## config.mk

```make
export PLATFORM = ihp-sg13g2
export DESIGN_NAME = acc_skip_reporter
export DESIGN_NICKNAME = d
export VERILOG_FILES = /design/src/rtl/acc_skip_pkg.sv /design/src/rtl/acc_skip_word_ser.sv /design/src/rtl/acc_skip_reporter.sv
export SDC_FILE = /design/constraint.sdc
export NUM_CORES = 1
export LEC_CHECK = 0
export BUFFER_PORTS_ARGS = -buffer_cell sg13g2_buf_1
export CAP_MARGIN = 15
export CELL_PAD_IN_SITES_DETAIL_PLACEMENT = 0
export CELL_PAD_IN_SITES_GLOBAL_PLACEMENT = 1
export CORE_MARGIN = 20
export CORE_UTILIZATION = 45
export CTS_CLUSTER_SIZE = 4
export DETAILED_ROUTE_END_ITERATION = 8
export PLACE_DENSITY_LB_ADDON = 0.1
export SLEW_MARGIN = 40
export SYNTH_ARGS = -nofsm -noshare
export SYNTH_HDL_FRONTEND = slang
export SYNTH_SLANG_ARGS = --single-unit
```

## constraint.sdc

```tcl
create_clock -name clk_i -period 3.14 [get_ports clk_i]
set_input_delay 0.314 -clock clk_i [delete_from_list [all_inputs] [get_ports clk_i]]
set_output_delay 0.314 -clock clk_i [all_outputs]
set_load 0.03 [all_outputs]
```

## src/rtl/acc_skip_pkg.sv

```systemverilog
// acc_skip_pkg: frame constants and FSM encoding shared by the skip-record reporter
package acc_skip_pkg;
  localparam logic [15:0] HDR_WORD  = 16'h55AA;
  localparam logic [15:0] TYPE_WORD = 16'h00A5;
  localparam logic [15:0] TRL_WORD  = 16'hA55A;
  localparam int HDR_WORDS = 6;
  localparam int REC_WORDS = 4;
  localparam int TRL_WORDS = 3;
  localparam int SER_MAX   = 6;
  typedef enum logic [2:0] {S_IDLE, S_HDR, S_CHK, S_RD, S_CAP, S_DATA, S_TRL} state_t;
endpackage

```

## src/rtl/acc_skip_word_ser.sv

```systemverilog
// acc_skip_word_ser: N:1 word serializer with valid/ready hold; word 0 goes out first
module acc_skip_word_ser
  import acc_skip_pkg::*;
(
  input  logic                     clk_i,
  input  logic                     rst_n_i,
  input  logic                     start,
  input  logic [2:0]               len,
  input  logic [SER_MAX-1:0][15:0] words,
  input  logic                     rdy,
  output logic                     vld,
  output logic [15:0]              data,
  output logic [2:0]               idx,
  output logic                     last_xfer
);
  logic last;
  assign last      = idx == len - 3'd1;
  assign last_xfer = vld && rdy && last;
  assign data      = vld ? words[idx] : '0;
  always_ff @(posedge clk_i) begin
    if (!rst_n_i) begin
      vld <= 1'b0;
      idx <= '0;
    end else if (start) begin
      vld <= 1'b1;
      idx <= '0;
    end else if (vld && rdy) begin
      vld <= !last;
      idx <= last ? '0 : idx + 3'd1;
    end
  end
endmodule

```

## src/rtl/acc_skip_reporter.sv

```systemverilog
// acc_skip_reporter: snapshots skip counters, drains skip-record FIFO and streams a checksummed word frame
module acc_skip_reporter
  import acc_skip_pkg::*;
#(
  parameter int MAX_RECORDS = 64
) (
  input  logic        clk_i,
  input  logic        rst_n_i,
  input  logic        report_req_i,
  input  logic [31:0] acc_demo_skip_cnt_i,
  input  logic [31:0] acc_demo_addr_latch_i,
  input  logic        skip_fifo_ready_i,
  output logic        skip_fifo_rd_o,
  input  logic [63:0] skip_fifo_data_i,
  output logic [15:0] report_data_o,
  output logic        report_vld_o,
  input  logic        report_rdy_i,
  output logic        report_busy_o,
  output logic        report_done_o
);
  state_t state, state_nxt;
  logic [31:0] skip_q, addr_q;
  logic [63:0] rec_q;
  logic [15:0] rec_cnt, csum, ser_data;
  logic accept, go_rd, ser_start, ser_last, ser_vld, done_q, in_sum;
  logic [2:0] ser_len, ser_idx;
  logic [SER_MAX-1:0][15:0] ser_words;
  assign accept = state == S_IDLE && report_req_i;
  assign go_rd  = skip_fifo_ready_i && rec_cnt < 16'(MAX_RECORDS);
  always_ff @(posedge clk_i) begin
    if (!rst_n_i) state <= S_IDLE;
    else state <= state_nxt;
  end
  always_comb begin
    state_nxt = state;
    case (state)
      S_IDLE:  state_nxt = report_req_i ? S_HDR : S_IDLE;
      S_HDR:   state_nxt = ser_last ? S_CHK : S_HDR;
      S_CHK:   state_nxt = go_rd ? S_RD : S_TRL;
      S_RD:    state_nxt = S_CAP;
      S_CAP:   state_nxt = S_DATA;
      S_DATA:  state_nxt = ser_last ? S_CHK : S_DATA;
      S_TRL:   state_nxt = ser_last ? S_IDLE : S_TRL;
      default: state_nxt = S_IDLE;
    endcase
  end
  // Each emission phase is launched one cycle early so its first word lands on state entry.
  always_comb begin
    ser_start      = accept || (state == S_CHK && !go_rd) || state == S_CAP;
    skip_fifo_rd_o = state == S_RD;
    ser_len        = state == S_HDR ? 3'(HDR_WORDS) : state == S_TRL ? 3'(TRL_WORDS) : 3'(REC_WORDS);
    ser_words      = state == S_HDR ? {skip_q[15:0], skip_q[31:16], addr_q[15:0], addr_q[31:16], TYPE_WORD, HDR_WORD}
                   : state == S_TRL ? {48'h0, csum, rec_cnt, TRL_WORD}
                   : {32'h0, rec_q[15:0], rec_q[31:16], rec_q[47:32], rec_q[63:48]};
    in_sum         = !(state == S_HDR && ser_idx == 3'd0) && !(state == S_TRL && ser_idx == 3'(TRL_WORDS - 1));
  end
  acc_skip_word_ser u_ser (
    .clk_i     (clk_i),
    .rst_n_i   (rst_n_i),
    .start     (ser_start),
    .len       (ser_len),
    .words     (ser_words),
    .rdy       (report_rdy_i),
    .vld       (ser_vld),
    .data      (ser_data),
    .idx       (ser_idx),
    .last_xfer (ser_last)
  );
  always_ff @(posedge clk_i) begin
    if (!rst_n_i) begin
      skip_q  <= '0;
      addr_q  <= '0;
      rec_q   <= '0;
      rec_cnt <= '0;
      csum    <= '0;
      done_q  <= 1'b0;
    end else begin
      if (accept) begin
        skip_q  <= acc_demo_skip_cnt_i;
        addr_q  <= acc_demo_addr_latch_i;
        rec_cnt <= '0;
        csum    <= '0;
      end
      if (state == S_CAP) begin
        rec_q   <= skip_fifo_data_i;
        rec_cnt <= rec_cnt + 16'd1;
      end
      if (ser_vld && report_rdy_i && in_sum) csum <= csum + ser_data;
      done_q <= state == S_TRL && ser_last;
    end
  end
  assign report_data_o = ser_data;
  assign report_vld_o  = ser_vld;
  assign report_busy_o = state != S_IDLE;
  assign report_done_o = done_q;
endmodule

```

# ---- Word-level counts from Yosys, hierarchy flattened
# Index checks and enable logic that the tools add are counted.
dict set report op_classes {
  mux 19
  add_sub_neg 4
  reduce_logical 23
  bitwise_logic 1
  n_lt_le_gt_ge 2
  n_eq_ne 8
}
# cell count
set op_table {}
lappend op_table {{$mux W96} 1}
lappend op_table {{$mux W16} 5}
lappend op_table {{$mux W64} 1}
lappend op_table {{$bmux W16 S3} 1}
lappend op_table {{$pmux W3 S7} 1}
lappend op_table {{$mux W3} 6}
lappend op_table {{$add A16 B1 Y16 const B} 1}
lappend op_table {{$add A16 B16 Y16} 1}
lappend op_table {{$lt A16 B7 Y1 const B} 1}
lappend op_table {{$logic_and A1 B1 Y1} 10}
lappend op_table {{$eq A3 B2 Y1 const B} 3}
lappend op_table {{$eq A3 B3 Y1 const B} 3}
lappend op_table {{$logic_not A3 Y1} 2}
lappend op_table {{$reduce_bool A2 Y1} 3}
lappend op_table {{$logic_not A1 Y1} 4}
lappend op_table {{$lt A3 B4 Y1 const B} 1}
lappend op_table {{$add A3 B1 Y3 const B} 1}
lappend op_table {{$eq A3 B1 Y1 const B} 1}
lappend op_table {{$eq A3 B3 Y1} 1}
lappend op_table {{$mux W1} 3}
lappend op_table {{$reduce_bool A3 Y1} 1}
lappend op_table {{$sub A3 B1 Y3 const B} 1}
lappend op_table {{$logic_or A1 B1 Y1} 2}
lappend op_table {{$mux W2} 1}
lappend op_table {{other kinds (2)} 2}
dict set report totals {
  in_bits 133
  regBits 168
  out_inout_bits 20
  elab_cells 66
}

# ---- Logic depth before layout (Yosys ltp)
# Gate-level depths: netlist of the first run.
dict set report depth {
  ltp_word 8
  depth_mapped 18
  ltp_nobuf 15
}

# ---- Cells and area by module
# A second synthesis of the first run with hierarchy kept.
dict set report unflattened {
  hier_cells 1147
  area_unflattened_um2 18130.0
}
# module seq_area_each_um2 area_per_inst_um2 cells_per_inst instances
set modules_own_cells {}
lappend modules_own_cells {acc_skip_reporter 8034.2 16240.0 1045 1}
lappend modules_own_cells {acc_skip_word_ser 196.0 1890.0 102 1}

# ---- Worst setup path before layout of the first run
# Ideal clock, no wire load.
dict set report synth_path {
  path_kind {register to register}
  from {register state[2]}
  to {register csum[11]}
  path_slack_ps 796
  path_buffers 3
  stages_incl_launch_ff 18
  setup_time_ps 118
  t_required_ps 3022
  arrival_ps 2226
  cell_sequence {dfrbpq_1 > buf_8 > nand3b_1 > buf_4 > buf_8 > mux2_1 > a21o_1 > a221oi_1 > o21ai_1 > nor2_1 > nand3b_1 > a22oi_1 > nor3_1 > and2_1 > nand3_1 > a21oi_1 > mux2_1 > mux2_1}
}
dict set report synth_via {
  elab_chain_cells 8
}
# element line
set synth_rtl {}
lappend synth_rtl {{start: declaration} acc_skip_reporter.sv:21} ;# state_t state, state_nxt;
lappend synth_rtl {{start signal: assignment} acc_skip_reporter.sv:32} ;# else state <= state_nxt;
lappend synth_rtl {{$eq A3 B3 Y1} acc_skip_reporter.sv:53} ;# : state == S_TRL ? {48'h0, csum, rec_cnt, TRL_WORD}
lappend synth_rtl {{$mux W64} acc_skip_reporter.sv:53}
lappend synth_rtl {{$mux W96 (*)} acc_skip_reporter.sv:52} ;# ser_words = state == S_HDR ? {skip_q[15:0], skip_q[31:16], addr_q[15:0], addr_q[31:16], TYPE_WORD, HDR_WORD}
lappend synth_rtl {{$bmux W16 S3 (*)} acc_skip_word_ser.sv:19} ;# assign data = vld ? words[idx] : '0;
lappend synth_rtl {{$mux W16 (not written as such) (*)} acc_skip_word_ser.sv:19}
lappend synth_rtl {{$mux W16 (*)} acc_skip_word_ser.sv:19}
lappend synth_rtl {{named net report_data_o[7]} acc_skip_reporter.sv:15} ;# output logic [15:0] report_data_o,
lappend synth_rtl {{$add A16 B16 Y16 (*)} acc_skip_reporter.sv:88} ;# if (ser_vld && report_rdy_i && in_sum) csum <= csum + ser_data;
lappend synth_rtl {{$mux W16 (*)} acc_skip_reporter.sv:88}
lappend synth_rtl {{end signal: assignment} acc_skip_reporter.sv:88}
lappend synth_rtl {{end: declaration} acc_skip_reporter.sv:24} ;# logic [15:0] rec_cnt, csum, ser_data;
# Mark *: on every way through the listed nets, which the timed path passes. The rest lies on a longest branch. The select of a mux whose other input is x is not followed.
# A chain may end at the register's enable or synchronous reset.

# ---- Worst setup path after layout of the first run
dict set report layout_path {
  from {register state[2]}
  to {output port report_data_o[15]}
}
dict set report layout_via {
  elab_chain_cells 6
}
# element line
set layout_rtl {}
lappend layout_rtl {{$eq A3 B3 Y1} acc_skip_reporter.sv:53}
lappend layout_rtl {{$mux W64} acc_skip_reporter.sv:53}
lappend layout_rtl {{$mux W96 (*)} acc_skip_reporter.sv:52}
lappend layout_rtl {{$bmux W16 S3 (*)} acc_skip_word_ser.sv:19}
lappend layout_rtl {{$mux W16 (not written as such) (*)} acc_skip_word_ser.sv:19}
lappend layout_rtl {{$mux W16 (*)} acc_skip_word_ser.sv:19}
lappend layout_rtl {{end: declaration} acc_skip_reporter.sv:15}
# Mark *: on every way between the ends. The rest lies on a longest branch, timed or not. The select of a mux whose other input is x is not followed.

==> results of run 1 <==
-- tightest hold or removal path, delay by kind of cell --
family          cells  cell delay [ns]
buf+inv             1             0.05
compound gates      1             0.05
simple gates        1             0.03
-- placed cells by master, fill, tap and decap left out, types with 11 or more instances in the layout --
cell type,instances
sg13g2_inv_1,48
sg13g2_nand3_1,40
sg13g2_dfrbpq_1,168
sg13g2_or2_1,13
sg13g2_nand2_1,319
sg13g2_buf_8,33
sg13g2_o21ai_1,74
sg13g2_and2_1,27
sg13g2_nor3_1,15
sg13g2_a22oi_1,35
sg13g2_buf_1,279
sg13g2_nand2b_1,11
sg13g2_and3_1,12
sg13g2_nor2_1,80
sg13g2_a21o_1,21
sg13g2_mux2_1,45
sg13g2_tiehi,168
sg13g2_nand4_1,17
sg13g2_nand3b_1,13
sg13g2_a221oi_1,34
sg13g2_buf_16,16
sg13g2_a21oi_1,188
-- metal layers --
layer,GRT usage [%],up-vias,share of wire (%)
Metal4,0.317,13,5.2
Metal3,18.0,396,46
Metal2,26.2,4734,48
Metal1,-,5248,-
Metal5,0.0821,-,0.29
-- cell type report --
type | count | share of cell area, %
Clock buffer | 49 | 6.66
Sequential cell | 168 | 36.4
Clock inverter | 8 | 0.193
Timing Repair Buffer | 287 | 9.28
Multi-Input combinational cell | 990 | 41.0
Tie cell | 168 | 5.40
Inverter | 43 | 1.08
-- per-stage QoR --
stage / power, W / setup WS [ns]
3_5_place_dp: 0.00332 / 0.320
3_3_place_gp: 0.00332 / 0.415
4_1_cts: 0.00558 / 0.276
2_1_floorplan: 0.00319 / 0.796
6_report: 0.00555 / 0.220
5_1_grt: 0.00571 / 0.0517
-- state kept, by name, summed over array words and instances (netlist names) --
name,count
rec_q,64
rec_cnt,16
csum,16
skip_q,32
u_ser.idx,3
state,3
addr_q,32
u_ser.vld,1
report_done_o,1
-- cells in the mapped netlist, drive strengths merged --
library cell,number,area [um2]
nor3,16,152
o21ai,74,671
a21o,21,267
dfrbpq,168,8230
or3,1,12.7
nor2b,12,116
nand4,17,185
buf,124,1090
xor2,5,72.6
tiehi,1,7.26
nand2,321,2340
and4,2,29.0
or2,13,118
nand2b,12,114
inv,43,243
nand3,40,363
nor2,82,602
nor4,9,98.0
a21oi,188,1710
a22oi,35,380
and2,27,245
nand3b,13,165
a221oi,34,494
mux2,45,816
and3,12,152
or4,1,14.5
xnor2,10,145
-- power breakdown --
part | switching, W | total [W] | internal [W]
clock network | 0.000737 | 0.00226 | 0.00152
registers | 0.0000210 | 0.00298 | 0.00296
logic | 0.000215 | 0.000321 | 0.000106
-- worst max-delay path by stage --
stage | to | cells after the start
2_1_floorplan | csum[11]$_SDFFE_PN0P_ | 17
3_3_place_gp | csum[11]$_SDFFE_PN0P_ | 16
3_5_place_dp | csum[11]$_SDFFE_PN0P_ | 15
4_1_cts | report_data_o[15] | 11
5_1_grt | csum[14]$_SDFFE_PN0P_ | 15
6_report | report_data_o[15] | 11
-- cells by family (layout without fill, tap and decap cells) --
| kind of cell | Yosys count | count (layout) | synth area share [%] |
|---|---|---|---|
| other cells | 1 | 168 | 0.0385 |
| compound gates | 352 | 352 | 18.7 |
| flops | 168 | 168 | 43.7 |
| xor+xnor | 15 | 15 | 1.16 |
| simple gates | 578 | 578 | 25.0 |
| mux | 45 | 45 | 4.34 |
| buf+inv | 167 | 387 | 7.09 |
==> reports/qor.log, run 1 <==
qor: status.outcome complete, but fails checks
qor: status.violated_checks max-fanout violations
qor: timing.final.hold.worst_slack 0.100 ns
qor: worst_hold_path.min_from acc_demo_addr_latch_i[20]
qor: clock_tree.postCtsHoldBufs 0
qor: detailed_routing.drt_pre_antenna_iters 5
qor: timing.timing.fmax 342 MHz
qor: critical_path.timing.rr.end csum[11]$_SDFFE_PN0P_
qor: clock_tree.h-tree-depth 5
qor: detailed_routing.routedWlPerCell 28.8 um
qor: timing.maxSlewHeadroom 80.4%
qor: critical_path.worstSetupEndpointType primary output
qor: global_routing.grt_max_degree 17
qor: timing.finalHoldViolations 0
qor: cells_and_area.final_util 55.3%
qor: worst_hold_path.worstHoldPathType input port to flop
qor: run.cap_viol_max_count 0
qor: placement.post_dp_cell_area 21000 um2
qor: synthesis.yosysWarnings 1
qor: synthesis.avgSynthCellArea 14.2 um2
qor: clock_tree.cts-buffers-inserted 49
qor: critical_path.reg2reg_setup_slack 0.25 ns
qor: timing.max_fanout_violation_count 1
qor: timing.setup-tns-final 0 ns
qor: power_and_ir_drop.leakage 1220 nW
qor: clock_tree.post_cts.resized_instances 0
qor: global_routing.number_of_global_route_vias_before_repair 10.4k
qor: power_and_ir_drop.p_per_area 246 nW/um2
qor: cells_and_area.multi_input_comb_area 9260 um2
qor: synthesis.synth_cell_type_count 37
qor: placement.final_wtd_congestion 0.555
qor: detailed_routing.metal4WireLength 2560 um
qor: power_and_ir_drop.vdd_drop_max 3.76 mV
qor: clock_tree.worst_skew_pair_latency 0.38 ns
qor: worst_hold_path.worst_hold_path.endpoint addr_q[20]$_SDFFE_PN0P_
qor: detailed_routing.drt.antenna.violating_nets 0
qor: critical_path.crit_path_start_kind flop
qor: floorplanning.die-height 245 um
qor: detailed_routing.wirelength_metal2 23800 um
qor: timing.setup_viol_count_final 0
qor: global_routing.global_route.overflow_total 0
qor: timing.timing_worst_slew_pin_value 0.492 ns
qor: floorplanning.well_tap_count 0
qor: critical_path.worstPathCellList buf_1 -> nand2b_1 -> nor2_1 -> buf_1 -> a21oi_1 -> o21ai_1 -> a221oi_1 -> o21ai_1 -> nand2_1 -> inv_1 -> buf_1
qor: detailed_routing.remaining_drc_errors 0
qor: cells_and_area.drive_above_1_share 3.97%
qor: critical_path.cpMostUsedCell sg13g2_buf_1
qor: global_routing.globalRouteTotalUtil 11.0%
qor: floorplanning.die_area 59800 um2
qor: timing.finalMaxSlewViolations 0
qor: critical_path.reg2regPathDepth 15
qor: clock_tree.clock-root-buffer sg13g2_buf_8
qor: critical_path.worstPathBufferInverterCount 4
qor: placement.place.port_buffers 152
qor: clock_tree.clock_tree.buffer_depth 3
qor: detailed_routing.avgViaCountPerCell 6.07
qor: floorplanning.floorplan.rows 53
qor: worst_hold_path.hold-path-cell-count 3
qor: clock_tree.numClockSinks 168
qor: detailed_routing.first_iter_violations 622
qor: detailed_routing.detailroute.wirelength.metal3 22800 um
qor: critical_path.crit_path_start state[2]$_SDFF_PN0_
qor: cells_and_area.fin_cells 1713
qor: cells_and_area.layout_area_overhead 20.0%
qor: timing.rsz0062_at_grt no
qor: cells_and_area.nets 1840
qor: synthesis.ys_seq_elements 168
qor: detailed_routing.route.vias.total 10.4k
qor: cells_and_area.seq_area 8230 um2
qor: critical_path.delay_contributed_by_the_slowest_stage_of_the_critical_path 0.31 ns
qor: clock_tree.postCtsSetupRepairBufs 0
qor: critical_path.path_delay_family buffers and inverters
qor: synthesis.ys_seq_area_share 43.7%
qor: cells_and_area.antennaDiodeCount 0
qor: cells_and_area.num-fill-cells 2404
qor: global_routing.grt_antenna_before_repair 0
qor: placement.dp_hpwl 40600 um
qor: critical_path.timing.rr.start state[1]$_SDFF_PN0_
qor: critical_path.crit_path_top_delay_cell sg13g2_nor2_1
qor: detailed_routing.totalWireLength 49400 um
qor: floorplanning.start_util 46.1%
qor: timing.clock-skew-final 0.00795 ns
qor: cells_and_area.post-route-cell-area 22600 um2
qor: critical_path.timing.critical_path.fanout_max 8
qor: synthesis.post_synthesis_instance_total 1326
qor: clock_tree.tritoncts built
qor: floorplanning.core-area 40900 um2
qor: timing.period_needed 2.92 ns
qor: placement.placed_cells 1656
qor: floorplanning.die_width 245 um
qor: timing.final.period_utilization 93.0%
qor: global_routing.grt_first_pass_wirelength 73600 um
qor: clock_tree.path_clk_slew 0.03 ns
qor: synthesis.synth.cell_area 18800 um2
qor: floorplanning.boundaryPins 153
qor: critical_path.worstSetupPathType flop to primary output
qor: critical_path.timing.critical_path.arrival 2.61 ns
qor: critical_path.required 2.83 ns
No activity file was read; power rests on OpenSTA's default activity.
==> run 2, diff against run 1 <==
Settings changed: CORE_MARGIN 20 to 24, HOLD_SLACK_MARGIN set to 0.03.
==> run 2 against run 1 <==
  * Maximum frequency decreased by 0.84%
  * The flow still finishes with violations (max-fanout violations)
  * Hold slack improved by 0.00098 ns
  * Highest routed layer unchanged
  * Sequential power about the same
  * Sequential share of layout area decreased by 0.061 points
==> reports/qor.log, run 2 (synthesis results as in run 1) <==
qor: cells_and_area.post-route-cell-area 22600 um2 [about the same]
qor: power_and_ir_drop.totalPowerFinal 0.00558 W [was 0.00555 W]
qor: timing.finalMaxSlewViolations 0 [unchanged]
qor: critical_path.timing.critical_path.arrival 3.20 ns [was 2.61 ns]
qor: clock_tree.tritoncts built [unchanged]
qor: clock_tree.worst_skew_pair_latency 0.38 ns [about the same]
qor: cells_and_area.mostFrequentLayoutCells sg13g2_nand2_1, sg13g2_buf_1, sg13g2_a21oi_1 [unchanged]
qor: detailed_routing.drt.antenna.violating_nets 0 [unchanged]
qor: detailed_routing.totalWireLength 50500 um [was 49400 um]
qor: status.outcome complete, but fails checks [unchanged]
qor: cells_and_area.antennaDiodeCount 0 [unchanged]
qor: timing.final.period_utilization 93.8% [was 93.0%]
qor: detailed_routing.detailroute.wirelength.metal3 22900 um [was 22800 um]
qor: clock_tree.postCtsSetupRepairBufs 0 [unchanged]
qor: critical_path.worstSetupPathType flop to flop [was flop to primary output]
qor: critical_path.worstSetupEndpointType flop [was primary output]
qor: floorplanning.die_width 253 um [was 245 um]
qor: cells_and_area.fin_cells 1720 [was 1713]
qor: detailed_routing.remaining_drc_errors 0 [unchanged]
qor: critical_path.worstPathBufferInverterCount 2 [was 4]
qor: timing.rsz0062_at_grt no [unchanged]
qor: detailed_routing.avgViaCountPerCell 5.90 [was 6.07]
qor: critical_path.cpMostUsedCell sg13g2_nand3_1 [was sg13g2_buf_1]
qor: cells_and_area.drive_above_1_share 3.55% [was 3.97%]
qor: global_routing.grt_first_pass_wirelength 75000 um [was 73600 um]
qor: placement.final_wtd_congestion 0.537 [was 0.555]
qor: timing.timing_worst_slew_pin_value 0.459 ns [was 0.492 ns]
qor: global_routing.grt_antenna_before_repair 0 [unchanged]
qor: global_routing.global_route.overflow_total 0 [unchanged]
qor: cells_and_area.layout.cells.most_common sg13g2_nand2_1 [unchanged]
qor: clock_tree.numClockSinks 168 [unchanged]
qor: clock_tree.h-tree-depth 5 [unchanged]
qor: clock_tree.path_clk_slew 0.04 ns [was 0.03 ns]
qor: cells_and_area.regMostFlops rec_q [unchanged]
qor: clock_tree.clock_tree.buffer_depth 3 [unchanged]
qor: placement.dp_hpwl 41800 um [was 40600 um]
qor: timing.max_fanout_violation_count 1 [unchanged]
qor: detailed_routing.route.vias.total 10.2k [was 10.4k]
qor: floorplanning.core-area 41000 um2 [was 40900 um2]
qor: power_and_ir_drop.p_per_area 246 nW/um2 [about the same]
qor: timing.finalHoldViolations 0 [unchanged]
qor: timing.timing.fmax 340 MHz [was 342 MHz]
qor: cells_and_area.layout_top_registers rec_q x64, addr_q x32, skip_q x32 [unchanged]
qor: detailed_routing.first_iter_violations 670 [was 622]
qor: floorplanning.floorplan.rows 53 [unchanged]
qor: detailed_routing.routedWlPerCell 29.4 um [was 28.8 um]
qor: clock_tree.postCtsHoldBufs 0 [unchanged]
qor: critical_path.crit_path_start_kind flop [unchanged]
qor: timing.maxSlewHeadroom 81.7% [was 80.4%]
qor: floorplanning.start_util 46.0% [was 46.1%]
qor: clock_tree.post_cts.resized_instances 0 [unchanged]
qor: detailed_routing.metal4WireLength 2630 um [was 2560 um]
qor: critical_path.path_delay_family simple AND/OR/NAND/NOR gates [was buffers and inverters]
qor: timing.clock-skew-final 0.0112 ns [was 0.00795 ns]
qor: critical_path.worstPathCellList buf_1 -> nor2b_1 -> buf_1 -> o21ai_1 -> a221oi_1 -> or4_1 -> nand3_1 -> nand4_1 -> a21o_1 -> nand3_1 -> nor2b_2 -> o21ai_1 -> nand3_1 -> a21oi_1 -> mux2_1 -> mux2_1 [was buf_1 -> nand2b_1 -> nor2_1 -> buf_1 -> a21oi_1 -> o21ai_1 -> a221oi_1 -> o21ai_1 -> nand2_1 -> inv_1 -> buf_1]
qor: critical_path.required 3.40 ns [was 2.83 ns]
qor: global_routing.grt_max_degree 17 [unchanged]
qor: cells_and_area.final_util 55.2% [was 55.3%]
qor: run.cap_viol_max_count 0 [unchanged]
qor: critical_path.delay_contributed_by_the_slowest_stage_of_the_critical_path 0.34 ns [was 0.31 ns]
qor: global_routing.number_of_global_route_vias_before_repair 10.4k [about the same]
qor: detailed_routing.drt_pre_antenna_iters 5 [unchanged]
qor: power_and_ir_drop.vdd_drop_max 5.33 mV [was 3.76 mV]
qor: power_and_ir_drop.leakage 1220 nW [about the same]
qor: critical_path.timing.critical_path.fanout_max 8 [unchanged]
qor: floorplanning.well_tap_count 0 [unchanged]
qor: critical_path.crit_path_top_delay_cell sg13g2_a221oi_1 [was sg13g2_nor2_1]
qor: timing.setup-tns-final 0 ns [unchanged]
qor: timing.setup_viol_count_final 0 [unchanged]
qor: floorplanning.die-height 253 um [was 245 um]
qor: global_routing.globalRouteTotalUtil 10.3% [was 11.0%]
qor: status.violated_checks max-fanout violations [unchanged]
qor: detailed_routing.wirelength_metal2 24900 um [was 23800 um]
qor: clock_tree.clock-root-buffer sg13g2_buf_8 [unchanged]
qor: clock_tree.cts-buffers-inserted 49 [unchanged]
qor: timing.period_needed 2.94 ns [was 2.92 ns]
qor: placement.post_dp_cell_area 21100 um2 [was 21000 um2]
qor: floorplanning.boundaryPins 153 [unchanged]
qor: cells_and_area.nets 1847 [was 1840]
qor: worst_hold_path.worstHoldPathType input port to flop [unchanged]
qor: placement.placed_cells 1663 [was 1656]
qor: cells_and_area.largest_register_ffs 64 [unchanged]
qor: cells_and_area.layout_area_overhead 20.2% [was 20.0%]
qor: placement.place.port_buffers 152 [unchanged]
qor: floorplanning.die_area 63800 um2 [was 59800 um2]
## run 2: cell types whose count changed in the layout (fill, tap and decap cells not counted), sizes merged
cell | before | now
buf | 336 | 343
## run 2: report_power, final
group          switching (W)  internal, W  total (W)
clock               0.000757      0.00152    0.00228
sequential         0.0000205      0.00295    0.00298
combinational       0.000216     0.000107   0.000323
total               0.000994      0.00458    0.00558
## run 2: through the flow
stage | setup WS, ns | hold WS, ns
after CTS | 0.288 | 0.0741
after global placement | 0.387 | 0.286
after floorplan | 0.796 | 0.275
after global routing | 0.0805 | 0.0753
final | 0.195 | 0.101
after detailed placement | 0.306 | 0.290
## run 2: metal layers
layer | global-route usage [%] | vias up | part of all wire [%]
Metal3 | 16.9 | 301 | 45
Metal5 | 0 | - | 0.15
Metal4 | 0.593 | 12 | 5.2
Metal1 | - | 5268 | -
Metal2 | 24.5 | 4569 | 49
## run 2: final timing paths
kind,cells past startpoint,start,end,slack (ns)
setup / recovery,16,state[1]$_SDFF_PN0_,csum[11]$_SDFFE_PN0P_,0.20
hold / removal,3,skip_fifo_data_i[34],rec_q[34]$_SDFFE_PN0P_,0.10
setup reg to reg,16,state[1]$_SDFF_PN0_,csum[11]$_SDFFE_PN0P_,0.20
hold reg to reg,2,skip_q[23]$_SDFFE_PN0P_,skip_q[23]$_SDFFE_PN0P_,0.30
## run 2: area by class of cell
cell class / instances / area [um2]
sequential: 168 / 8230
inverter: 43 / 243
multi-input combinational: 990 / 9260
tie: 168 / 1220
fill: 2429 / 18300
clock buffer: 49 / 1500
clock inverter: 8 / 43.5
timing repair buffer: 294 / 2140
## run 2: worst register-to-register path, stage by stage (launching register included)
cell and delay [ns]:
sg13g2_dfrbpq_1 0.23, sg13g2_buf_1 0.17, sg13g2_nor2b_1 0.26, sg13g2_buf_1 0.22, sg13g2_o21ai_1 0.09, sg13g2_a221oi_1 0.34, sg13g2_or4_1 0.19, sg13g2_nand3_1 0.18
sg13g2_nand4_1 0.10, sg13g2_a21o_1 0.16, sg13g2_nand3_1 0.09, sg13g2_nor2b_2 0.11, sg13g2_o21ai_1 0.12, sg13g2_nand3_1 0.12, sg13g2_a21oi_1 0.13, sg13g2_mux2_1 0.19
sg13g2_mux2_1 0.13
==> run 3, diff against run 2 <==
Settings changed: CTS_BUF_LIST set to sg13g2_buf_8, PLACE_DENSITY set to 0.9, PLACE_DENSITY_LB_ADDON 0.1 to unset.
==> run 3 against run 2 <==
  * Sequential power is essentially flat
  * Die area is the same
  * Non-clock buffer count shrank 2
  * Maximum frequency shrank 1.9%
  * Highest routed layer unchanged
  * Register-to-register slack lost 0.06 ns
  * Utilization shrank 0.84 points
  * Sequential share of layout area grew 0.56 points
  * The flow still finishes with violations (max-fanout violations)
  * Critical endpoint unchanged
  * Cell count shrank 0.12%
  * Power shrank 8.4%
  * Clock-buffer cell count is the same
  * Clock skew grew 0.0055 ns
==> reports/qor.log, run 3 (synthesis results as in run 1) <==
qor: status.outcome complete, but fails checks [unchanged]
qor: status.violated_checks max-fanout violations [unchanged]
qor: global_routing.grt_antenna_before_repair 0 [unchanged]
qor: critical_path.reg2reg_setup_slack 0.14 ns [was 0.20 ns]
qor: timing.max_fanout_violation_count 1 [unchanged]
qor: timing.final.period_utilization 95.6% [was 93.8%]
qor: detailed_routing.avgViaCountPerCell 6.10 [was 5.90]
qor: cells_and_area.layout_top_registers rec_q x64, addr_q x32, skip_q x32 [unchanged]
qor: detailed_routing.totalWireLength 49600 um [was 50500 um]
qor: cells_and_area.layout_area_overhead 18.4% [was 20.2%]
qor: worst_hold_path.min_from acc_demo_addr_latch_i[16] [was skip_fifo_data_i[34]]
qor: timing.setup_viol_count_final 0 [unchanged]
qor: run.cap_viol_max_count 0 [unchanged]
qor: global_routing.global_route.overflow_total 0 [unchanged]
qor: timing.finalHoldViolations 0 [unchanged]
qor: worst_hold_path.worst_hold_path.endpoint addr_q[16]$_SDFFE_PN0P_ [was rec_q[34]$_SDFFE_PN0P_]
qor: floorplanning.die_area 63800 um2 [unchanged]
qor: placement.placed_cells 1657 [was 1663]
qor: timing.fin_ws 0.139 ns [was 0.195 ns]
qor: clock_tree.worst_skew_pair_latency 0.31 ns [was 0.38 ns]
qor: detailed_routing.first_iter_violations 967 [was 670]
qor: global_routing.grt_first_pass_wirelength 73700 um [was 75000 um]
qor: power_and_ir_drop.internal-power 0.00421 W [was 0.00458 W]
qor: clock_tree.tritoncts built [unchanged]
qor: detailed_routing.route.vias.total 10.5k [was 10.2k]
qor: clock_tree.clock-root-buffer sg13g2_buf_8 [unchanged]
qor: timing.timing_worst_slew_pin_value 0.525 ns [was 0.459 ns]
qor: critical_path.crit_path_start_kind flop [unchanged]
qor: timing.finalMaxSlewViolations 0 [unchanged]
qor: critical_path.timing.critical_path.arrival 3.18 ns [was 3.20 ns]
qor: timing.final.hold.worst_slack 0.173 ns [was 0.101 ns]
qor: floorplanning.die_width 253 um [unchanged]
qor: clock_tree.path_clk_slew 0.03 ns [was 0.04 ns]
qor: power_and_ir_drop.p_per_area 229 nW/um2 [was 246 nW/um2]
qor: power_and_ir_drop.combinationalPowerShare 6.3% [was 5.8%]
qor: detailed_routing.detailroute.wirelength.metal3 23100 um [was 22900 um]
qor: floorplanning.boundaryPins 153 [unchanged]
qor: critical_path.delay_contributed_by_the_slowest_stage_of_the_critical_path 0.28 ns [was 0.34 ns]
qor: cells_and_area.drive_above_1_share 3.96% [was 3.55%]
qor: global_routing.grt_max_degree 17 [unchanged]
qor: worst_hold_path.hold-path-cell-count 3 [unchanged]
qor: clock_tree.clock_tree.buffer_depth 3 [unchanged]
qor: floorplanning.well_tap_count 0 [unchanged]
qor: power_and_ir_drop.vdd_drop_max 7.11 mV [was 5.33 mV]
qor: timing.timing.fmax 333 MHz [was 340 MHz]
qor: cells_and_area.antennaDiodeCount 0 [unchanged]
qor: clock_tree.h-tree-depth 5 [unchanged]
qor: timing.maxSlewHeadroom 79.1% [was 81.7%]
qor: detailed_routing.wirelength_metal2 23100 um [was 24900 um]
qor: global_routing.globalRouteTotalUtil 10.1% [was 10.3%]
qor: critical_path.worstPathCellList buf_1 -> buf_1 -> buf_1 -> inv_2 -> buf_1 -> o21ai_1 -> a221oi_1 -> or4_1 -> nand3_1 -> nand4_1 -> a21o_1 -> nand3_1 -> nor2b_2 -> o21ai_1 -> nand3_1 -> a21oi_1 -> mux2_1 -> mux2_1 [was buf_1 -> nor2b_1 -> buf_1 -> o21ai_1 -> a221oi_1 -> or4_1 -> nand3_1 -> nand4_1 -> a21o_1 -> nand3_1 -> nor2b_2 -> o21ai_1 -> nand3_1 -> a21oi_1 -> mux2_1 -> mux2_1]
qor: cells_and_area.layout.cells.most_common sg13g2_nand2_1 [unchanged]
qor: power_and_ir_drop.share_of_total_power_in_sequential_cells 58.2% [was 53.4%]
qor: cells_and_area.largest_register_ffs 64 [unchanged]
qor: critical_path.cpMostUsedCell sg13g2_buf_1 [was sg13g2_nand3_1]
qor: placement.dp_slack 0.294 ns [was 0.306 ns]
qor: clock_tree.numClockSinks 168 [unchanged]
qor: critical_path.worstSetupPathType flop to flop [unchanged]
qor: detailed_routing.routedWlPerCell 28.9 um [was 29.4 um]
qor: cells_and_area.regMostFlops rec_q [unchanged]
qor: power_and_ir_drop.leakage 1240 nW [was 1220 nW]
qor: detailed_routing.metal4WireLength 3310 um [was 2630 um]
qor: cells_and_area.nets 1845 [was 1847]
qor: critical_path.timing.rr.start state[2]$_SDFF_PN0_ [was state[1]$_SDFF_PN0_]
qor: floorplanning.die-height 253 um [unchanged]
qor: critical_path.reg2regPathDepth 18 [was 16]
qor: floorplanning.core-area 41000 um2 [unchanged]
qor: power_and_ir_drop.totalPowerFinal 0.00511 W [was 0.00558 W]
qor: detailed_routing.remaining_drc_errors 0 [unchanged]
qor: worst_hold_path.worstHoldPathType input port to flop [unchanged]
qor: detailed_routing.drt_pre_antenna_iters 5 [unchanged]
qor: power_and_ir_drop.power_switching 0.000897 W [was 0.000994 W]
qor: clock_tree.postCtsHoldBufs 0 [unchanged]
qor: critical_path.timing.rr.end csum[11]$_SDFFE_PN0P_ [unchanged]
qor: detailed_routing.drt.antenna.violating_nets 0 [unchanged]
qor: timing.setup-tns-final 0 ns [unchanged]
qor: critical_path.worstSetupEndpointType flop [unchanged]
qor: placement.dp_hpwl 41200 um [was 41800 um]
qor: timing.clock-skew-final 0.0167 ns [was 0.0112 ns]
qor: critical_path.crit_path_top_delay_cell sg13g2_a221oi_1 [unchanged]
qor: cells_and_area.fin_cells 1718 [was 1720]
qor: floorplanning.start_util 46.0% [unchanged]
qor: critical_path.required 3.32 ns [was 3.40 ns]
qor: power_and_ir_drop.sw_frac_of_total 17.5% [was 17.8%]
qor: global_routing.number_of_global_route_vias_before_repair 10.5k [was 10.4k]
qor: power_and_ir_drop.power_frac_clock 35.5% [was 40.8%]
qor: floorplanning.floorplan.rows 53 [unchanged]
qor: timing.period_needed 3.00 ns [was 2.94 ns]
qor: cells_and_area.mostFrequentLayoutCells sg13g2_nand2_1, sg13g2_buf_1, sg13g2_a21oi_1 [unchanged]
qor: clock_tree.cts-buffers-inserted 49 [unchanged]
qor: critical_path.timing.critical_path.fanout_max 8 [unchanged]
qor: placement.final_wtd_congestion 0.572 [was 0.537]
qor: placement.place.port_buffers 152 [unchanged]
qor: detailed_routing.highest-signal-layer Metal5 [unchanged]
## run 3: cell types whose count changed in the layout (fill, tap and decap cells not counted)
| cell | previous run | this run |
|---|---|---|
| sg13g2_buf_16 | 16 | 0 |
| sg13g2_buf_8 | 33 | 49 |
| sg13g2_buf_1 | 293 | 284 |
| sg13g2_buf_2 | 1 | 7 |
| sg13g2_buf_4 | 0 | 1 |
## run 3: how the worst max path moves through the flow
stage               cells past startpoint               endpoint  slack (ns)           startpoint
floorplan                              17  csum[11]$_SDFFE_PN0P_        0.80  state[2]$_SDFF_PN0_
global placement                       18  csum[11]$_SDFFE_PN0P_        0.40  state[2]$_SDFF_PN0_
detailed placement                     18  csum[11]$_SDFFE_PN0P_        0.29  state[2]$_SDFF_PN0_
CTS                                    18  csum[11]$_SDFFE_PN0P_        0.28  state[2]$_SDFF_PN0_
global route                           18  csum[11]$_SDFFE_PN0P_      -0.006  state[2]$_SDFF_PN0_
finish                                 18  csum[11]$_SDFFE_PN0P_        0.14  state[2]$_SDFF_PN0_
## run 3: routing by layer
| layer | vias to the layer above | track usage [%] |
|---|---|---|
| Metal2 | 4742 | 23.4 |
| Metal3 | 454 | 16.9 |
| Metal4 | 22 | 0.640 |
| Metal1 | 5263 | - |
| Metal5 | - | 0 |
## run 3: metrics by stage
stage	utilization, %	area [um2]
after floorplan	-	20000
after global placement	51.4	21100
after detailed placement	51.4	21100
after CTS	54.3	22300
after global routing	54.4	22300
final	54.4	22300
## run 3: power by group through the flow
stage          combinational [W]  sequential (W)  clock [W]
3_5_place_dp            0.000311         0.00300          0
2_1_floorplan           0.000199         0.00299          0
4_1_cts                 0.000312         0.00298    0.00183
6_report                0.000320         0.00298    0.00181
3_3_place_gp            0.000306         0.00300          0
5_1_grt                 0.000356         0.00298    0.00192
## run 3: layout make-up
cell class | count | area [um2]
multi-input cells | 990 | 9260
clock inverters | 8 | 43.5
fillers | 2427 | 18700
inverters | 43 | 243
flip-flops and latches | 168 | 8230
tie cells | 168 | 1220
clock buffers | 49 | 1160
repair buffers | 292 | 2140
## run 3: timing repair
item	CTS	global route
endpoints found under the setup margin	0	3
setup buffers	0	4
gates resized for setup	0	0
## run 3: critical path: cells and delay by family (launching register included)
| kind | cells | cell delay (ns) |
|---|---|---|
| simple gates | 6 | 0.78 |
| flops | 1 | 0.24 |
| compound gates | 5 | 0.75 |
| mux | 2 | 0.31 |
| buf+inv | 5 | 0.80 |
